### src/rtl/seg7_pkg.sv
`default_nettype none
// ============================================================================
// Module      : seg7_pkg
// Description : Shared 7-segment constants. Holds the segment bit positions,
//               the BCD decode table and the pattern shown for non-BCD input.
//               seg7_decode() is the single decode implementation; it is used
//               by seg7_decoder.
// Ports       : none (package)
// Revision    : 1.0 - initial release
// ============================================================================
package seg7_pkg;

  // Bit positions inside the 8-bit segment bus
  localparam int SEG_A  = 0;
  localparam int SEG_B  = 1;
  localparam int SEG_C  = 2;
  localparam int SEG_D  = 3;
  localparam int SEG_E  = 4;
  localparam int SEG_F  = 5;
  localparam int SEG_G  = 6;
  localparam int SEG_DP = 7;
  localparam int SEG_W  = 7;

  localparam logic [3:0] BCD_MAX = 4'd9;

  // Decode table, entry d holds segments g..a for digit d
  localparam logic [9:0][SEG_W-1:0] SEG_TABLE = {
    7'b1101111,   // 9
    7'b1111111,   // 8
    7'b0000111,   // 7
    7'b1111101,   // 6
    7'b1101101,   // 5
    7'b1100110,   // 4
    7'b1001111,   // 3
    7'b1011011,   // 2
    7'b0000110,   // 1
    7'b0111111    // 0
  };

  // "E" shown for any value outside 0..9
  localparam logic [SEG_W-1:0] SEG_ERR = 7'b1111001;

  function automatic logic [SEG_W-1:0] seg7_decode(input logic [3:0] digit);
    logic [SEG_W-1:0] seg;
    seg = SEG_ERR;
    // Constant-index compare keeps the table access in range for 10..15
    for (int i = 0; i < 10; i++) begin
      if (digit == 4'(i)) begin
        seg = SEG_TABLE[i];
      end
    end
    return seg;
  endfunction

endpackage
`default_nettype wire

### src/rtl/multi_segment_counter_if.sv
`default_nettype none
// ============================================================================
// Module      : multi_segment_counter_if
// Description : Control and display bus of the multiplexed BCD counter.
// Ports       : enable, clear            - controller -> counter
//               segment_out, digit_sel,
//               tick_out, overflow       - counter -> controller / display
//               master modport = controller side, slave modport = counter.
// Revision    : 1.0 - initial release
// ============================================================================
interface multi_segment_counter_if
  import seg7_pkg::*;
#(
  parameter int unsigned N_DIGITS = 4
);

  logic                enable;
  logic                clear;
  logic [SEG_W:0]      segment_out;
  logic [N_DIGITS-1:0] digit_sel;
  logic                tick_out;
  logic                overflow;

  modport master (
    output enable,
    output clear,
    input  segment_out,
    input  digit_sel,
    input  tick_out,
    input  overflow
  );

  modport slave (
    input  enable,
    input  clear,
    output segment_out,
    output digit_sel,
    output tick_out,
    output overflow
  );

endinterface
`default_nettype wire

### src/rtl/seg7_decoder.sv
`default_nettype none
// ============================================================================
// Module      : seg7_decoder
// Description : Combinational 4-bit to 7-segment decoder (segments g..a).
//               Non-BCD values show "E".
// Ports       : digit_i [3:0] - digit value
//               seg_o   [6:0] - active-high segments, bit0 = a
// Revision    : 1.0 - initial release
// ============================================================================
module seg7_decoder
  import seg7_pkg::*;
(
  input  logic [3:0]       digit_i,
  output logic [SEG_W-1:0] seg_o
);

  always_comb begin
    seg_o = seg7_decode(digit_i);
  end

endmodule
`default_nettype wire

### src/rtl/multi_segment_counter.sv
`default_nettype none
// ============================================================================
// Module      : multi_segment_counter
// Description : N_DIGITS BCD event counter with a tick prescaler and a
//               time-multiplexed 7-segment display driver. dp toggles per
//               tick and is shown on digit 0 only; leading zeros optionally
//               blanked; outputs optionally active-low.
// Ports       : CLOCK - clock, rising edge
//               RESET - synchronous active-high reset
//               bus   - slave modport: enable, clear in;
//                       segment_out, digit_sel, tick_out, overflow out
// Revision    : 1.0 - initial release
// ============================================================================
module multi_segment_counter
  import seg7_pkg::*;
#(
  parameter int unsigned N_DIGITS      = 4,
  parameter int unsigned TICK_DIV      = 32'h200000,
  parameter int unsigned SCAN_DIV      = 5000,
  parameter bit          ACTIVE_LOW    = 1'b0,
  parameter bit          BLANK_LEADING = 1'b1
) (
  input  logic                    CLOCK,
  input  logic                    RESET,
  multi_segment_counter_if.slave  bus
);

  localparam int PRESC_W = $clog2(TICK_DIV);
  localparam int SCAN_W  = (SCAN_DIV > 1) ? $clog2(SCAN_DIV) : 1;
  localparam int IDX_W   = (N_DIGITS > 1) ? $clog2(N_DIGITS) : 1;

  localparam logic [PRESC_W-1:0]  PRESC_LAST = PRESC_W'(TICK_DIV - 1);
  localparam logic [SCAN_W-1:0]   SCAN_LAST  = SCAN_W'(SCAN_DIV - 1);
  localparam logic [IDX_W-1:0]    IDX_LAST   = IDX_W'(N_DIGITS - 1);

  // Polarity is folded into the output registers, so reset values carry it too
  localparam logic [SEG_W:0]      SEG_INV = {(SEG_W+1){ACTIVE_LOW}};
  localparam logic [N_DIGITS-1:0] SEL_INV = {N_DIGITS{ACTIVE_LOW}};
  localparam logic [SEG_W:0]      SEG_RST = {1'b0, SEG_TABLE[0]} ^ SEG_INV;
  localparam logic [N_DIGITS-1:0] SEL_RST = N_DIGITS'(1) ^ SEL_INV;

  // State
  logic [PRESC_W-1:0]       presc_q, presc_d;
  logic [N_DIGITS-1:0][3:0] count_q, count_d;
  logic                     dp_q, dp_d;
  logic [SCAN_W-1:0]        scan_cnt_q, scan_cnt_d;
  logic [IDX_W-1:0]         scan_idx_q, scan_idx_d;
  logic                     tick_q, tick_d;
  logic                     ovf_q, ovf_d;
  logic [SEG_W:0]           seg_q, seg_d;
  logic [N_DIGITS-1:0]      sel_q, sel_d;

  // Combinational helpers
  logic [N_DIGITS-1:0][3:0] w_count_inc;
  logic                     w_all_nines;
  logic                     w_carry;
  logic                     w_term;
  logic                     w_tick;
  logic [3:0]               w_digit;
  logic [N_DIGITS-1:0]      w_sel;
  logic                     w_blank;
  logic                     w_zero_above;
  logic [SEG_W-1:0]         w_seg7;
  logic [SEG_W:0]           w_seg_plain;

  // BCD +1 with ripple carry; a carry out of the top digit means all-9s
  always_comb begin
    w_count_inc = count_q;
    w_carry     = 1'b1;
    for (int k = 0; k < N_DIGITS; k++) begin
      if (w_carry) begin
        if (count_q[k] == BCD_MAX) begin
          w_count_inc[k] = 4'd0;
        end else begin
          w_count_inc[k] = count_q[k] + 4'd1;
          w_carry        = 1'b0;
        end
      end
    end
    w_all_nines = w_carry;
  end

  // Prescaler terminal cycle; clear wins over a coincident tick
  assign w_term = bus.enable && (presc_q == PRESC_LAST);
  assign w_tick = w_term && !bus.clear;

  always_comb begin
    presc_d = presc_q;
    count_d = count_q;
    dp_d    = dp_q;
    if (bus.clear) begin
      presc_d = '0;
      count_d = '0;
    end else if (bus.enable) begin
      if (w_term) begin
        presc_d = '0;
        count_d = w_count_inc;
        dp_d    = ~dp_q;
      end else begin
        presc_d = presc_q + 1'b1;
      end
    end
    tick_d = w_tick;
    ovf_d  = w_tick && w_all_nines;
  end

  // Free-running scan timer, independent of enable and clear
  always_comb begin
    scan_cnt_d = scan_cnt_q + 1'b1;
    scan_idx_d = scan_idx_q;
    if (scan_cnt_q == SCAN_LAST) begin
      scan_cnt_d = '0;
      scan_idx_d = (scan_idx_q == IDX_LAST) ? '0 : scan_idx_q + 1'b1;
    end
  end

  // Digit mux plus leading-zero detection. Walking from the top digit down,
  // w_zero_above is true while this digit and every higher one are zero.
  always_comb begin
    w_digit      = '0;
    w_sel        = '0;
    w_blank      = 1'b0;
    w_zero_above = 1'b1;
    for (int k = N_DIGITS - 1; k >= 0; k--) begin
      w_zero_above = w_zero_above && (count_q[k] == 4'd0);
      if (scan_idx_q == IDX_W'(k)) begin
        w_digit  = count_q[k];
        w_sel[k] = 1'b1;
        w_blank  = BLANK_LEADING && (k != 0) && w_zero_above;
      end
    end
  end

  seg7_decoder u_seg7_decoder (
    .digit_i (w_digit),
    .seg_o   (w_seg7)
  );

  always_comb begin
    w_seg_plain                = '0;
    w_seg_plain[SEG_G:SEG_A]   = w_blank ? '0 : w_seg7;
    w_seg_plain[SEG_DP]        = dp_q && w_sel[0];
    seg_d                      = w_seg_plain ^ SEG_INV;
    sel_d                      = w_sel ^ SEL_INV;
  end

  always_ff @(posedge CLOCK) begin
    if (RESET) begin
      presc_q    <= '0;
      count_q    <= '0;
      dp_q       <= 1'b0;
      scan_cnt_q <= '0;
      scan_idx_q <= '0;
      tick_q     <= 1'b0;
      ovf_q      <= 1'b0;
      seg_q      <= SEG_RST;
      sel_q      <= SEL_RST;
    end else begin
      presc_q    <= presc_d;
      count_q    <= count_d;
      dp_q       <= dp_d;
      scan_cnt_q <= scan_cnt_d;
      scan_idx_q <= scan_idx_d;
      tick_q     <= tick_d;
      ovf_q      <= ovf_d;
      seg_q      <= seg_d;
      sel_q      <= sel_d;
    end
  end

  assign bus.segment_out = seg_q;
  assign bus.digit_sel   = sel_q;
  assign bus.tick_out    = tick_q;
  assign bus.overflow    = ovf_q;

endmodule
`default_nettype wire
### src/flat_wrapper.sv
// flat-port wrapper written by rule: the top's interface ports become plain ports
module multi_segment_counter_flat import seg7_pkg::*;
#(
  parameter int unsigned N_DIGITS      = 4,
  parameter int unsigned TICK_DIV      = 32'h200000,
  parameter int unsigned SCAN_DIV      = 5000,
  parameter bit          ACTIVE_LOW    = 1'b0,
  parameter bit          BLANK_LEADING = 1'b1
)
  (CLOCK, RESET, bus_enable, bus_clear, bus_segment_out, bus_digit_sel, bus_tick_out, bus_overflow);
  multi_segment_counter_if #(.N_DIGITS(N_DIGITS)) bus_i ();
  input  logic CLOCK;
  input  logic RESET;
  input wire logic [$bits(bus_i.enable)-1:0] bus_enable;
  input wire logic [$bits(bus_i.clear)-1:0] bus_clear;
  output wire logic [$bits(bus_i.segment_out)-1:0] bus_segment_out;
  output wire logic [$bits(bus_i.digit_sel)-1:0] bus_digit_sel;
  output wire logic [$bits(bus_i.tick_out)-1:0] bus_tick_out;
  output wire logic [$bits(bus_i.overflow)-1:0] bus_overflow;
  assign bus_i.enable = bus_enable;
  assign bus_i.clear = bus_clear;
  assign bus_segment_out = bus_i.segment_out;
  assign bus_digit_sel = bus_i.digit_sel;
  assign bus_tick_out = bus_i.tick_out;
  assign bus_overflow = bus_i.overflow;
  multi_segment_counter #(.N_DIGITS(N_DIGITS), .TICK_DIV(TICK_DIV), .SCAN_DIV(SCAN_DIV), .ACTIVE_LOW(ACTIVE_LOW), .BLANK_LEADING(BLANK_LEADING)) u_core (.CLOCK(CLOCK), .RESET(RESET), .bus(bus_i));
endmodule
### config.mk
export PLATFORM = asap7
export DESIGN_NAME = multi_segment_counter_flat
export DESIGN_NICKNAME = d
export VERILOG_FILES = /design/src/rtl/seg7_pkg.sv /design/src/rtl/multi_segment_counter_if.sv /design/src/rtl/seg7_decoder.sv /design/src/rtl/multi_segment_counter.sv /design/src/flat_wrapper.sv
export SDC_FILE = /design/constraint.sdc
export NUM_CORES = 1
export LEC_CHECK = 0
export BUFFER_PORTS_ARGS = -buffer_cell BUFx2_ASAP7_75t_R
export CAP_MARGIN = 20
export CELL_PAD_IN_SITES_DETAIL_PLACEMENT = 0
export CELL_PAD_IN_SITES_GLOBAL_PLACEMENT = 1
export CORE_AREA = 0.8 0.8 13.2 14.6
export CORNER = WC
export CTS_BUF_LIST = BUFx8_ASAP7_75t_R BUFx16f_ASAP7_75t_R
export DETAILED_ROUTE_END_ITERATION = 8
export DIE_AREA = 0 0 14 15.4
export PLACE_DENSITY_LB_ADDON = 0.1
export SYNTH_ARGS = -nofsm -noshare
export SYNTH_HDL_FRONTEND = slang
export SYNTH_SLANG_ARGS = --single-unit
### constraint.sdc
# times in ps, capacitances in fF
create_clock -name CLOCK -period 450 [get_ports CLOCK]
set_input_delay 45 -clock CLOCK [delete_from_list [all_inputs] [get_ports CLOCK]]
set_output_delay 45 -clock CLOCK [all_outputs]
set_load 2 [all_outputs]
* Yosys cells after proc, flatten, opt, wreduce, memory -nomap -nowiden
Index checks and enable logic that the tools add are counted.
** Storage, ports and cells
- Bits in registers :: 67
- Output and inout port bits :: 14
** Cells by class
- Add/subtract/negate cells :: 7
- Equal/unequal tests :: 18
- Muxes and demuxes :: 36
- Bitwise gates (word level) :: 2
- Reductions and logical operators :: 20
** Operators with widths (number)
- 2-to-1 mux 7 bit :: 10
- 2-to-1 mux 4 bit :: 8
- equality test 4 bit, second input constant :: 6
- adder 21 x 1 -> 21 bit, second input constant :: 1
- equality test 21 bit, second input constant :: 1
- 2-to-1 mux 21 bit :: 1
- adder 4 x 1 -> 4 bit, second input constant :: 4
- equality test 4 x 3 -> 1 bit, second input constant :: 4
- zero test 4 bit :: 4
- 2-to-1 mux 1 bit :: 15
- adder 13 x 1 -> 13 bit, second input constant :: 1
- equality test 13 bit, second input constant :: 1
- AND reduction 3 bit :: 4
- equality test 4 x 2 -> 1 bit, second input constant :: 2
- logical AND 1 bit :: 6
- 2-to-1 mux 6 bit :: 1
- OR reduction 2 bit :: 3
- equality test 2 bit, second input constant :: 2
- equality test 4 x 1 -> 1 bit, second input constant :: 1
- adder 2 x 1 -> 2 bit, second input constant :: 1
- equality test 2 x 1 -> 1 bit, second input constant :: 1
- zero test 2 bit :: 1
- 2-to-1 mux 2 bit :: 1
- NOT 1 bit :: 2
- other kinds (2) :: 2

* Logic depth before layout (Yosys ltp)
Gate-level depths: netlist (run 1).
- Depth in word-level cells :: 17
- Depth in mapped cells :: 8
- Gate-level depth less buffers :: 5

* Hierarchy
A second synthesis (run 1) with hierarchy kept.
** Second synthesis, totals
- Cells, all modules :: 384
- Area, all modules :: 48.814 um^2
** By module, submodules not included
- multi_segment_counter :: instances 1, cells an instance 367, area each 47.064 um^2, seq. area each 19.537 um^2
- seg7_decoder :: instances 1, cells an instance 17, area each 1.750 um^2, seq. area each 0.000 um^2

* Least setup slack after synthesis (run 1)
OpenSTA, ideal clock, no wires.
- Path kind :: register to register
- Start point :: register u_core.presc_q[16]
- End point :: register u_core.count_q[10] (netlist bit)
- Setup time :: 27.6 ps
- Arrival time :: 440.5 ps
- Slack :: -18.0 ps
- Cell stages (with the launch flop) :: 8
- Buffers on the path :: 2
- Period minus slack after synthesis :: 468.0 ps
- Cell sequence :: DFFHQNx1 > OR5x1 > OR3x1 > OR5x1 > BUFx2 > OAI21x1 > OA211x2 > BUFx2
** On the way
- Cells in the longest elaborated chain, start to end :: 3
** Ends and longest elaborated chain
- from (decl) :: RTL line multi_segment_counter.sv:43 : logic [PRESC_W-1:0] presc_q, presc_d;
- from (signal assigned) :: RTL line multi_segment_counter.sv:159 : presc_q <= presc_d;
- equality test 21 bit :: RTL line multi_segment_counter.sv:84 : assign w_term = bus.enable && (presc_q == PRESC_LAST);
- logical AND 1 bit :: RTL line multi_segment_counter.sv:84
- AND reduction 3 bit (no line)
- to (signal assigned) :: RTL line multi_segment_counter.sv:160 : count_q <= count_d;
- to (decl) :: RTL line multi_segment_counter.sv:44 : logic [N_DIGITS-1:0][3:0] count_q, count_d;
No other way between the ends.
A chain may end at the register's enable or synchronous reset.

* Worst setup path after layout (run 1)
- Start point :: register u_core.presc_q[16]
- End point :: register u_core.count_q[14] (netlist bit)
The elaborated chain is that of the path after synthesis.

==> results.toml, run 1 <==
[clock_network]
clk_latency_ps = 76
htree_levels = 3
cts_root_buffer = "BUFx8"
clk_pin_slew_worst_paths_ps = 23
cts_buffer_depth = 2
cts-buffers-inserted = 9
cts.sinks = 67
cts_tree = "built"

[die]
io_pins = 18
die_w_um = 14
die_area_um2 = 216
initial_core_util_pct = 29.1
die_h_um = 15.4
num_rows = 51
core_area_um2 = 170

[routing]
m2_length_um = 393
wl_per_cell_um = 1.71
drt-total-wl_um = 931
dr.pass1.iters = 4
route.m3.wl_um = 478
viasPerCell = 6.15
ant_nets = 0
wl_m4_um = 35
route.detailed.drc = 0
num_vias = 3356
drt_iter0_drc = 61

[final_layout]
final_area_um2 = 58.9
drive_gt1_share_pct = 36.7
syn_to_final_growth_pct = 19.0
fillCellCount = 847
instances_no_fill = 546
finish.net_count = 443
diodes = 0

[synth]
ys_async_sr_fraction_pct = 0
syn_nets = 386
seq_area_frac_synth_pct = 39.5
synth.top_cell.area_share_pct = 39.5
post-synth-top-count-cell = "DFFHQNx1"
netlist_area_um2 = 49.5
synthTopCellsByCount = "DFFHQNx1, INVx1, OR3x1"
netlist.top_cell.by_area = "DFFHQNx1"
avgSynthCellArea_um2 = 0.130
ys.flop_type = "DFFHQNx1"
yosysWarningCount = 1
ys_seq_elements = 67
synthDistinctLibCells = 32
synth.area.top_cells = "DFFHQNx1, OR3x1, AND3x1"
syn_inst = 382

[placed_design]
dp.cells = 527
pre_cts_ws_ps = 8.20
io_buffers = 17
dp_hpwl_um = 693
gp_congestion = 0.529
dpl_cell_area_um2 = 55.8

[setup_path]
cp_max_fo = 5
start_kind = "register"
r2r_setup_slack_ps = 4
critPathArrivalTime_ps = 517
worstPathCellList = "OR5x1, OR4x1, OR5x1, OA211x2, AO21x2"
worst-setup-path-type = "register to register"
slowest_delay_ps = 96
path_common_cell = "OR5x1"
rr_worst_depth = 5
cpMaxStageDelayCell = "OR5x1"
worstPathRequired_ps = 521
path_delay_family = "simple AND/OR/NAND/NOR gates"
r2r-start = "u_core.presc_q[16]$_SDFFE_PP0P_"
endpoint_kind = "register"
timing.rr.end = "u_core.count_q[14]$_SDFFE_PP0P_"
critical_path_buf_inv_count = 0

[grt]
grtUsageTotal_pct = 5.59
grt_overflow = 0
grt_pass1_wl_um = 1530
grt_pass1_vias = 3317
grt_max_degree = 23

[flow_run]
cap_violations = 0

[power_and_ir_drop]
clkPwrFrac_pct = 50.1
leakagePower_nw = 807
p_per_area_nw_per_um2 = 5030
p_int_mw = 0.237
power_switching_mw = 0.0583
peakVddDrop_uv = 1210
finalPower_mw = 0.296
netSwitchingFraction_pct = 19.7
sequentialPowerShare_pct = 47.4
pwr-share-comb_pct = 2.6

[worst_hold_path]
hold_path.class = "primary input to register"
min_to = "u_core.presc_q[0]$_SDFFE_PP0P_"
min_from = "bus_enable"
min_path_cells = 2

[timing]
setup_viol = 0
worst_pin_slew_ps = 166
fmax_mhz = 2240
worst_slack_ps = 4.41
slew-limit-headroom_pct = 48.3
holdWs_ps = 7.35
slew_viol_final = 0
rsz0062_at_grt = "true"
period_minus_slack_ps = 446
skew_ps = 4.58
period_share_pct = 99.0
hold_violations = 0

[status]
status = "complete, no violations"
kinds of logic after synthesis:
group | Yosys count | share of synthesized area, %
DFF | 67 | 39.5
AOI/OAI and AO/OA | 61 | 15.2
and+or+nand+nor | 176 | 33.3
buffers and inverters | 62 | 6.95
adders and majority gates | 1 | 0.265
xor gates and xnor gates | 15 | 4.86
metrics by stage:
step / util [%] / TNS [ps]
after global placement: 32.8 / 0
after floorplan: - / -9.24
final: 34.6 / 0
after CTS: 34.4 / 0
after detailed placement: 32.8 / 0
after global routing: 34.6 / -12.5
sequential cells by signal (all words and copies together) (netlist names):
name and count:
u_core.bus.digit_sel 4, u_core.bus.segment_out 8, u_core.presc_q 21, u_core.dp_q 1, u_core.count_q 16, u_core.bus.overflow 1, u_core.bus.tick_out 1, u_core.scan_cnt_q 13
u_core.scan_idx_q 2
layout make-up:
type	count	area [um^2]	area share (%)
Multi-Input combinational cell	253	26.5	45.0
Inverter	37	1.62	2.75
Clock buffer	14	2.74	4.65
Sequential cell	67	19.5	33.2
Timing Repair Buffer	71	5.38	9.13
Clock inverter	2	0.117	0.198
Tap cell	102	2.97	5.05
worst reg2reg max path, delay by kind of cell, from the launching register on:
kind	cells	stage delay (ps)
AO/OA/AOI/OAI	2	97
flip-flops	1	81
AND/OR/NAND/NOR	3	263
worst max-delay path by stage:
stage	startpoint	end	slack, ps	depth (start not counted)
2_1_floorplan	u_core.presc_q[5]$_SDFFE_PP0P_	u_core.count_q[10]$_SDFFE_PP0P_	-5	7
3_3_place_gp	u_core.presc_q[5]$_SDFFE_PP0P_	u_core.count_q[14]$_SDFFE_PP0P_	13	5
3_5_place_dp	u_core.presc_q[19]$_SDFFE_PP0P_	u_core.count_q[14]$_SDFFE_PP0P_	8	5
4_1_cts	u_core.presc_q[19]$_SDFFE_PP0P_	u_core.count_q[14]$_SDFFE_PP0P_	4	5
5_1_grt	u_core.presc_q[16]$_SDFFE_PP0P_	u_core.count_q[14]$_SDFFE_PP0P_	-7	5
6_report	u_core.presc_q[16]$_SDFFE_PP0P_	u_core.count_q[14]$_SDFFE_PP0P_	4	5
layout by cell type (no fill, tap or decap):
master / netlist / routed
DFFHQNx1: 67 / 67
BUFx2: 25 / 65
INVx1: 37 / 38
OR3x1: 29 / 29
AND3x1: 27 / 27
NAND2x1: 27 / 27
OR4x1: 23 / 23
AND2x2: 22 / 22
OAI21x1: 20 / 20
NOR2x1: 13 / 13
OA211x2: 13 / 13
XOR2x2: 12 / 12
BUFx8: 0 / 12
OR2x2: 10 / 10
OR5x1: 10 / 10
OA21x2: 6 / 6
AO21x1: 6 / 6
AND4x1: 6 / 6
AOI211x1: 4 / 4
OR4x2: 4 / 4
AOI21x1: 4 / 4
BUFx3: 0 / 4
XNOR2x2: 3 / 3
AO211x2: 2 / 2
OR5x2: 2 / 2
NAND3x1: 2 / 2
BUFx16f: 0 / 2
BUFx6f: 0 / 2
AO31x2: 1 / 1
AO32x1: 1 / 1
AO221x1: 1 / 1
AO21x2: 1 / 1
MAJx2: 1 / 1
AOI22x1: 1 / 1
OAI22x1: 1 / 1
AND5x1: 1 / 1
INVx3: 0 / 1
layer usage:
layer / up-vias / global-route usage (%) / share of wire (%)
M7: - / 0 / 0
M1: 1452 / - / -
M4: 18 / 1.48 / 3.8
M3: 76 / 11.7 / 51
M6: 0 / 0 / 0
M2: 1810 / 11.7 / 42
M5: 0 / 2.29 / 2.6
timing repair:
item | in CTS | in global routing
setup endpoints to repair | 0 | 2
resized for setup | 0 | 2
setup buffers | 0 | 3
hold buffers | 0 | 0
power by group through the flow:
stage / combinational (mW) / sequential, mW / clock (mW)
floorplan: 0.00532 / 0.145 / 0
finish: 0.00761 / 0.140 / 0.148
global route: 0.00810 / 0.140 / 0.156
detailed placement: 0.00769 / 0.145 / 0
CTS: 0.00769 / 0.140 / 0.151
global placement: 0.00767 / 0.145 / 0
(Power assumes the default switching activity.)
==> run 2: changes to the inputs <==
--- a/config.mk
+++ b/config.mk
@@ -14,7 +14,7 @@
 export CTS_BUF_LIST = BUFx8_ASAP7_75t_R BUFx16f_ASAP7_75t_R
 export DETAILED_ROUTE_END_ITERATION = 8
 export DIE_AREA = 0 0 14 15.4
-export PLACE_DENSITY_LB_ADDON = 0.1
+export PLACE_DENSITY = 0.53
 export SYNTH_ARGS = -nofsm -noshare
 export SYNTH_HDL_FRONTEND = slang
 export SYNTH_SLANG_ARGS = --single-unit
==> run 2 against run 1 <==
Compared with the run above: register-to-register slack about the same; power shrank 14%; clock skew shrank 0.82 ps; first-iteration DRC count increased by 25%; highest routed layer unchanged; setup slack improved by 0.64 ps; fmax is 0.14% higher; critical path type unchanged; flip-flop and latch count unchanged.
==> results.toml, run 2 (synthesis results as in run 1) <==
[power_and_ir_drop]
peakVddDrop_uv = 1380
leakagePower_nw = 788
p_per_area_nw_per_um2 = 4380

[clock_network]
holdBufCountCts = 0
cts-buffers-inserted = 9
cts_buffer_depth = 2
cts_root_buffer = "BUFx8"
cts_tree = "built"
clk_pin_slew_worst_paths_ps = 21
clk_latency_ps = 74
htree_levels = 3
cts.sinks = 67

[final_layout]
fillCellCount = 828
final_common_cell = "BUFx2"
reg_top3 = "u_core.presc_q x21, u_core.count_q x16, u_core.scan_cnt_q x13"
final_cell_mix = "BUFx2, DFFHQNx1, INVx1, OR3x1"
multiInputGateArea_um2 = 26.6
diodes = 0
finish.net_count = 446
largest_reg_flops = 21
seqCellArea_um2 = 19.5
largest_register = "u_core.presc_q"
syn_to_final_growth_pct = 17.3
drive_gt1_share_pct = 36.9

[grt]
grt_pass1_vias = 3322
grt_pass1_wl_um = 1480
grtUsageTotal_pct = 5.32
grt_overflow = 0
grt_max_degree = 37

[worst_hold_path]
hold_path.class = "primary input to register"

[setup_path]
r2r_setup_slack_ps = 5
cp.depth = 6
path_delay_family = "simple AND/OR/NAND/NOR gates"
timing.rr.end = "u_core.count_q[2]$_SDFFE_PP0P_"
critPathArrivalTime_ps = 501
worst-setup-path-type = "register to register"
critical_path_buf_inv_count = 1
worstPathCellList = "OR3x1, OR4x2, BUFx3, OR5x2, XNOR2x2, AND2x2"
startpoint = "u_core.presc_q[4]$_SDFFE_PP0P_"
slowest_delay_ps = 90
start_kind = "register"
endpoint_kind = "register"
worstPathRequired_ps = 506
rr_worst_depth = 6
r2r-start = "u_core.presc_q[4]$_SDFFE_PP0P_"
cp_max_fo = 7
cpMaxStageDelayCell = "OR4x2"
critPathCapture = "u_core.count_q[2]$_SDFFE_PP0P_"

[timing]
hold_violations = 0
fin_tns_setup_ps = 0
slew_viol_final = 0
worst_pin_slew_ps = 143
worst_slack_ps = 5.05
period_share_pct = 98.9
setup_viol = 0
skew_ps = 3.76
period_minus_slack_ps = 445
holdWs_ps = 9.00
slew-limit-headroom_pct = 55.3
rsz0062_at_grt = "true"
fmax_mhz = 2250

[routing]
drt-total-wl_um = 895
wl_m4_um = 35
route.m3.wl_um = 464
m2_length_um = 375
dr.pass1.iters = 2
wl_per_cell_um = 1.64
ant_nets = 0
drt_iter0_drc = 76
route.detailed.drc = 0
num_vias = 3411
viasPerCell = 6.25

[die]
core_area_um2 = 170
die_h_um = 15.4
die_w_um = 14
die_area_um2 = 216
initial_core_util_pct = 29.1
num_rows = 51
io_pins = 18

[placed_design]
dp_hpwl_um = 657
pre_cts_ws_ps = -4.59
io_buffers = 17
gp_congestion = 0.528

[flow_run]
cap_violations = 0

[status]
status = "complete, no violations"
run 2: worst min path at each step:
| stage | startpoint | endpoint | slack, ps | cells after the start |
|---|---|---|---|---|
| floorplan | bus_clear | u_core.dp_q$_SDFFE_PP0P_ | 58 | 2 |
| global placement | bus_enable | u_core.presc_q[0]$_SDFFE_PP0P_ | 90 | 2 |
| detailed placement | bus_enable | u_core.presc_q[0]$_SDFFE_PP0P_ | 90 | 2 |
| CTS | bus_enable | u_core.presc_q[0]$_SDFFE_PP0P_ | 7 | 2 |
| global route | bus_enable | u_core.presc_q[0]$_SDFFE_PP0P_ | 5 | 2 |
| finish | bus_enable | u_core.presc_q[0]$_SDFFE_PP0P_ | 9 | 2 |
run 2: layout make-up:
cell class                      count  share of cell area [%]
Multi-Input combinational cell    253                    45.8
Timing Repair Buffer               74                    9.44
Clock buffer                       10                    3.01
Sequential cell                    67                    33.6
Tap cell                          102                    5.12
Clock inverter                      3                   0.226
Inverter                           37                    2.79
run 2: layer usage:
layer / part of all wire, % / vias up / global-route usage (%)
M7: 0 / - / 0
M6: 0 / 0 / 0
M5: 2.2 / 0 / 1.99
M4: 3.9 / 21 / 1.54
M3: 52 / 73 / 11.1
M2: 42 / 1862 / 11.2
M1: - / 1455 / -
run 2: power breakdown:
part	total, mW	switching, mW	internal [mW]
Combinational	0.00759	0.00437	0.00264
Clock	0.106	0.0464	0.0597
Sequential	0.140	0.000304	0.140
run 2: per-stage QoR:
step | power [mW] | util [%] | area, um^2 | cells
after floorplan | 0.151 | - | 49.6 | 382
after global placement | 0.153 | 32.8 | 55.8 | 529
after detailed placement | 0.153 | 32.8 | 55.8 | 529
after CTS | 0.256 | 34.0 | 57.9 | 544
after global routing | 0.262 | 34.1 | 58.1 | 546
final | 0.254 | 34.1 | 58.1 | 546
run 2: timing repair:
action	CTS	global route
setup buffers	2	2
pin swaps	3	5
cloned	0	0
gates resized for setup	0	4
endpoints found under the setup margin	3	4
==> run 3: changes to the inputs <==
--- a/config.mk
+++ b/config.mk
@@ -9,12 +9,12 @@
 export CAP_MARGIN = 20
 export CELL_PAD_IN_SITES_DETAIL_PLACEMENT = 0
 export CELL_PAD_IN_SITES_GLOBAL_PLACEMENT = 1
-export CORE_AREA = 0.8 0.8 13.2 14.6
+export CORE_AREA = 0.8 0.8 11.1 12.3
 export CORNER = WC
 export CTS_BUF_LIST = BUFx8_ASAP7_75t_R BUFx16f_ASAP7_75t_R
 export DETAILED_ROUTE_END_ITERATION = 8
-export DIE_AREA = 0 0 14 15.4
-export PLACE_DENSITY = 0.53
+export DIE_AREA = 0 0 11.9 13.1
+export PLACE_DENSITY = 0.73
 export SYNTH_ARGS = -nofsm -noshare
 export SYNTH_HDL_FRONTEND = slang
 export SYNTH_SLANG_ARGS = --single-unit
==> run 3 against run 2 <==
Compared with the run above: flip-flop and latch count unchanged; clock skew up 0.25 ps; first-iteration DRC count up 16%; power down 1.2%; register-to-register slack better by 3 ps; sequential share of layout area up 0.37 points; clock power about the same; setup slack better by 3.3 ps; critical path depth unchanged; fmax up 0.74%.
==> results.toml, run 3 (synthesis results as in run 1) <==
[clock_network]
cts.sinks = 67
clk_latency_ps = 75
cts_buffer_depth = 2
cts-buffers-inserted = 9
cts_root_buffer = "BUFx8"
cts_tree = "built"
clk_pin_slew_worst_paths_ps = 22
htree_levels = 3
holdBufCountCts = 0

[setup_path]
critPathArrivalTime_ps = 493
worstPathCellList = "OR3x1, BUFx3, OR4x2, OR5x2, OR3x1, AOI21x1"
start_kind = "register"
endpoint_kind = "register"
rr_worst_depth = 6
path_delay_family = "simple AND/OR/NAND/NOR gates"
cp.depth = 6
cp_max_fo = 6
worstPathRequired_ps = 502
cpMaxStageDelayCell = "OR5x2"
worst-setup-path-type = "register to register"
slowest_delay_ps = 102
path_common_cell = "OR3x1"
critical_path_buf_inv_count = 1

[timing]
period_minus_slack_ps = 442
hold_violations = 0
skew_ps = 4.01
slew-limit-headroom_pct = 61.9
rsz0062_at_grt = "true"
worst_pin_slew_ps = 122
setup_viol = 0
slew_viol_final = 0
fmax_mhz = 2260
period_share_pct = 98.1

[placed_design]
gp_congestion = 0.520
dp_hpwl_um = 605
dp.cells = 507
io_buffers = 17

[worst_hold_path]
min_path_cells = 2
hold_path.class = "primary input to register"

[routing]
ant_nets = 0
drt-total-wl_um = 813
viasPerCell = 6.40
wl_per_cell_um = 1.54
num_vias = 3386
dr.pass1.iters = 3
route.detailed.drc = 0
drt_iter0_drc = 88

[grt]
grt_overflow = 0
grtUsageTotal_pct = 6.87
grt_max_degree = 23
grt_pass1_wl_um = 1370
grt_pass1_vias = 3191

[die]
io_pins = 18
core_area_um2 = 116
die_w_um = 11.9
die_h_um = 13.1
die_area_um2 = 156
initial_core_util_pct = 42.6
num_rows = 42

[final_layout]
largest_register = "u_core.presc_q"
seqCellArea_um2 = 19.5
drive_gt1_share_pct = 36.9
fin_util_pct = 49.4
reg_top3 = "u_core.presc_q x21, u_core.count_q x16, u_core.scan_cnt_q x13"
instances_no_fill = 529
syn_to_final_growth_pct = 16.0
fillCellCount = 606
largest_reg_flops = 21
diodes = 0
finish.net_count = 445
multiInputGateArea_um2 = 26.6
final_common_cell = "BUFx2"
final_cell_mix = "BUFx2, DFFHQNx1, INVx1, OR3x1"

[power_and_ir_drop]
p_per_area_nw_per_um2 = 4370
peakVddDrop_uv = 2050
leakagePower_nw = 783

[flow_run]
cap_violations = 0

[status]
status = "complete, no violations"
## run 3: changes by cell type in the layout (fill, tap and decap cells not counted), sizes merged
cell  change
BUF       -2
INV       +3
## run 3: area by class of cell
cell class / instances / area share, %
clock buffers: 9 / 2.74
multi-input cells: 253 / 46.2
inverters: 37 / 2.82
repair buffers: 73 / 9.37
well taps: 84 / 4.26
clock inverters: 6 / 0.558
flip-flops and latches: 67 / 34.0
## run 3: metrics by stage
stage          power (mW)  setup TNS, ps  hold slack (ps)  worst slack (ps)  instance area [um^2]
4_1_cts             0.254              0             7.88              2.53                  57.1
3_3_place_gp        0.153              0             89.9             0.276                  55.0
3_5_place_dp        0.153          -8.80             90.4             -5.29                  55.0
6_report            0.251              0             9.29              8.34                  57.4
2_1_floorplan       0.151          -9.24             57.9             -5.16                  49.6
5_1_grt             0.259          -3.94             6.81             -2.02                  57.4
## run 3: final timing paths
path                                                              to                            from  slack, ps
worst min register to register  u_core.bus.segment_out[7]$_SDFF_PP0_        u_core.dp_q$_SDFFE_PP0P_         95
worst max-delay path                  u_core.count_q[5]$_SDFFE_PP0P_  u_core.presc_q[4]$_SDFFE_PP0P_          8
worst min-delay path                  u_core.presc_q[0]$_SDFFE_PP0P_                      bus_enable          9
worst max register to register        u_core.count_q[5]$_SDFFE_PP0P_  u_core.presc_q[4]$_SDFFE_PP0P_          8
## run 3: layer usage
layer | track usage, % | up-vias | wire [um]
M1 | - | 1455 | -
M2 | 14.4 | 1824 | 333
M3 | 14.6 | 87 | 422
M4 | 1.57 | 20 | 35
M5 | 2.73 | 0 | 21
M6 | 0 | 0 | 0
M7 | 0 | - | 0
## run 3: worst register-to-register path, stage delays in order, from the launching register on
cell	delay (ps)
DFFHQNx1	79
OR3x1	53
BUFx3	31
OR4x2	82
OR5x2	102
OR3x1	54
AOI21x1	19
## run 3: repair_timing
action                                  CTS  global route
pin swaps                                 3             1
cloned                                    0             0
endpoints found under the setup margin    2             5
gates resized for setup                   0             2
setup buffers                             3             4
## run 3: report_power, final
| group | internal [mW] | total [mW] | switching [mW] | leakage (nW) |
|---|---|---|---|---|
| Sequential | 0.140 | 0.140 | 0.000287 | 175 |
| Clock | 0.0555 | 0.103 | 0.0478 | 33.2 |
| Combinational | 0.00272 | 0.00761 | 0.00431 | 575 |
| Total | 0.198 | 0.251 | 0.0524 | 783 |
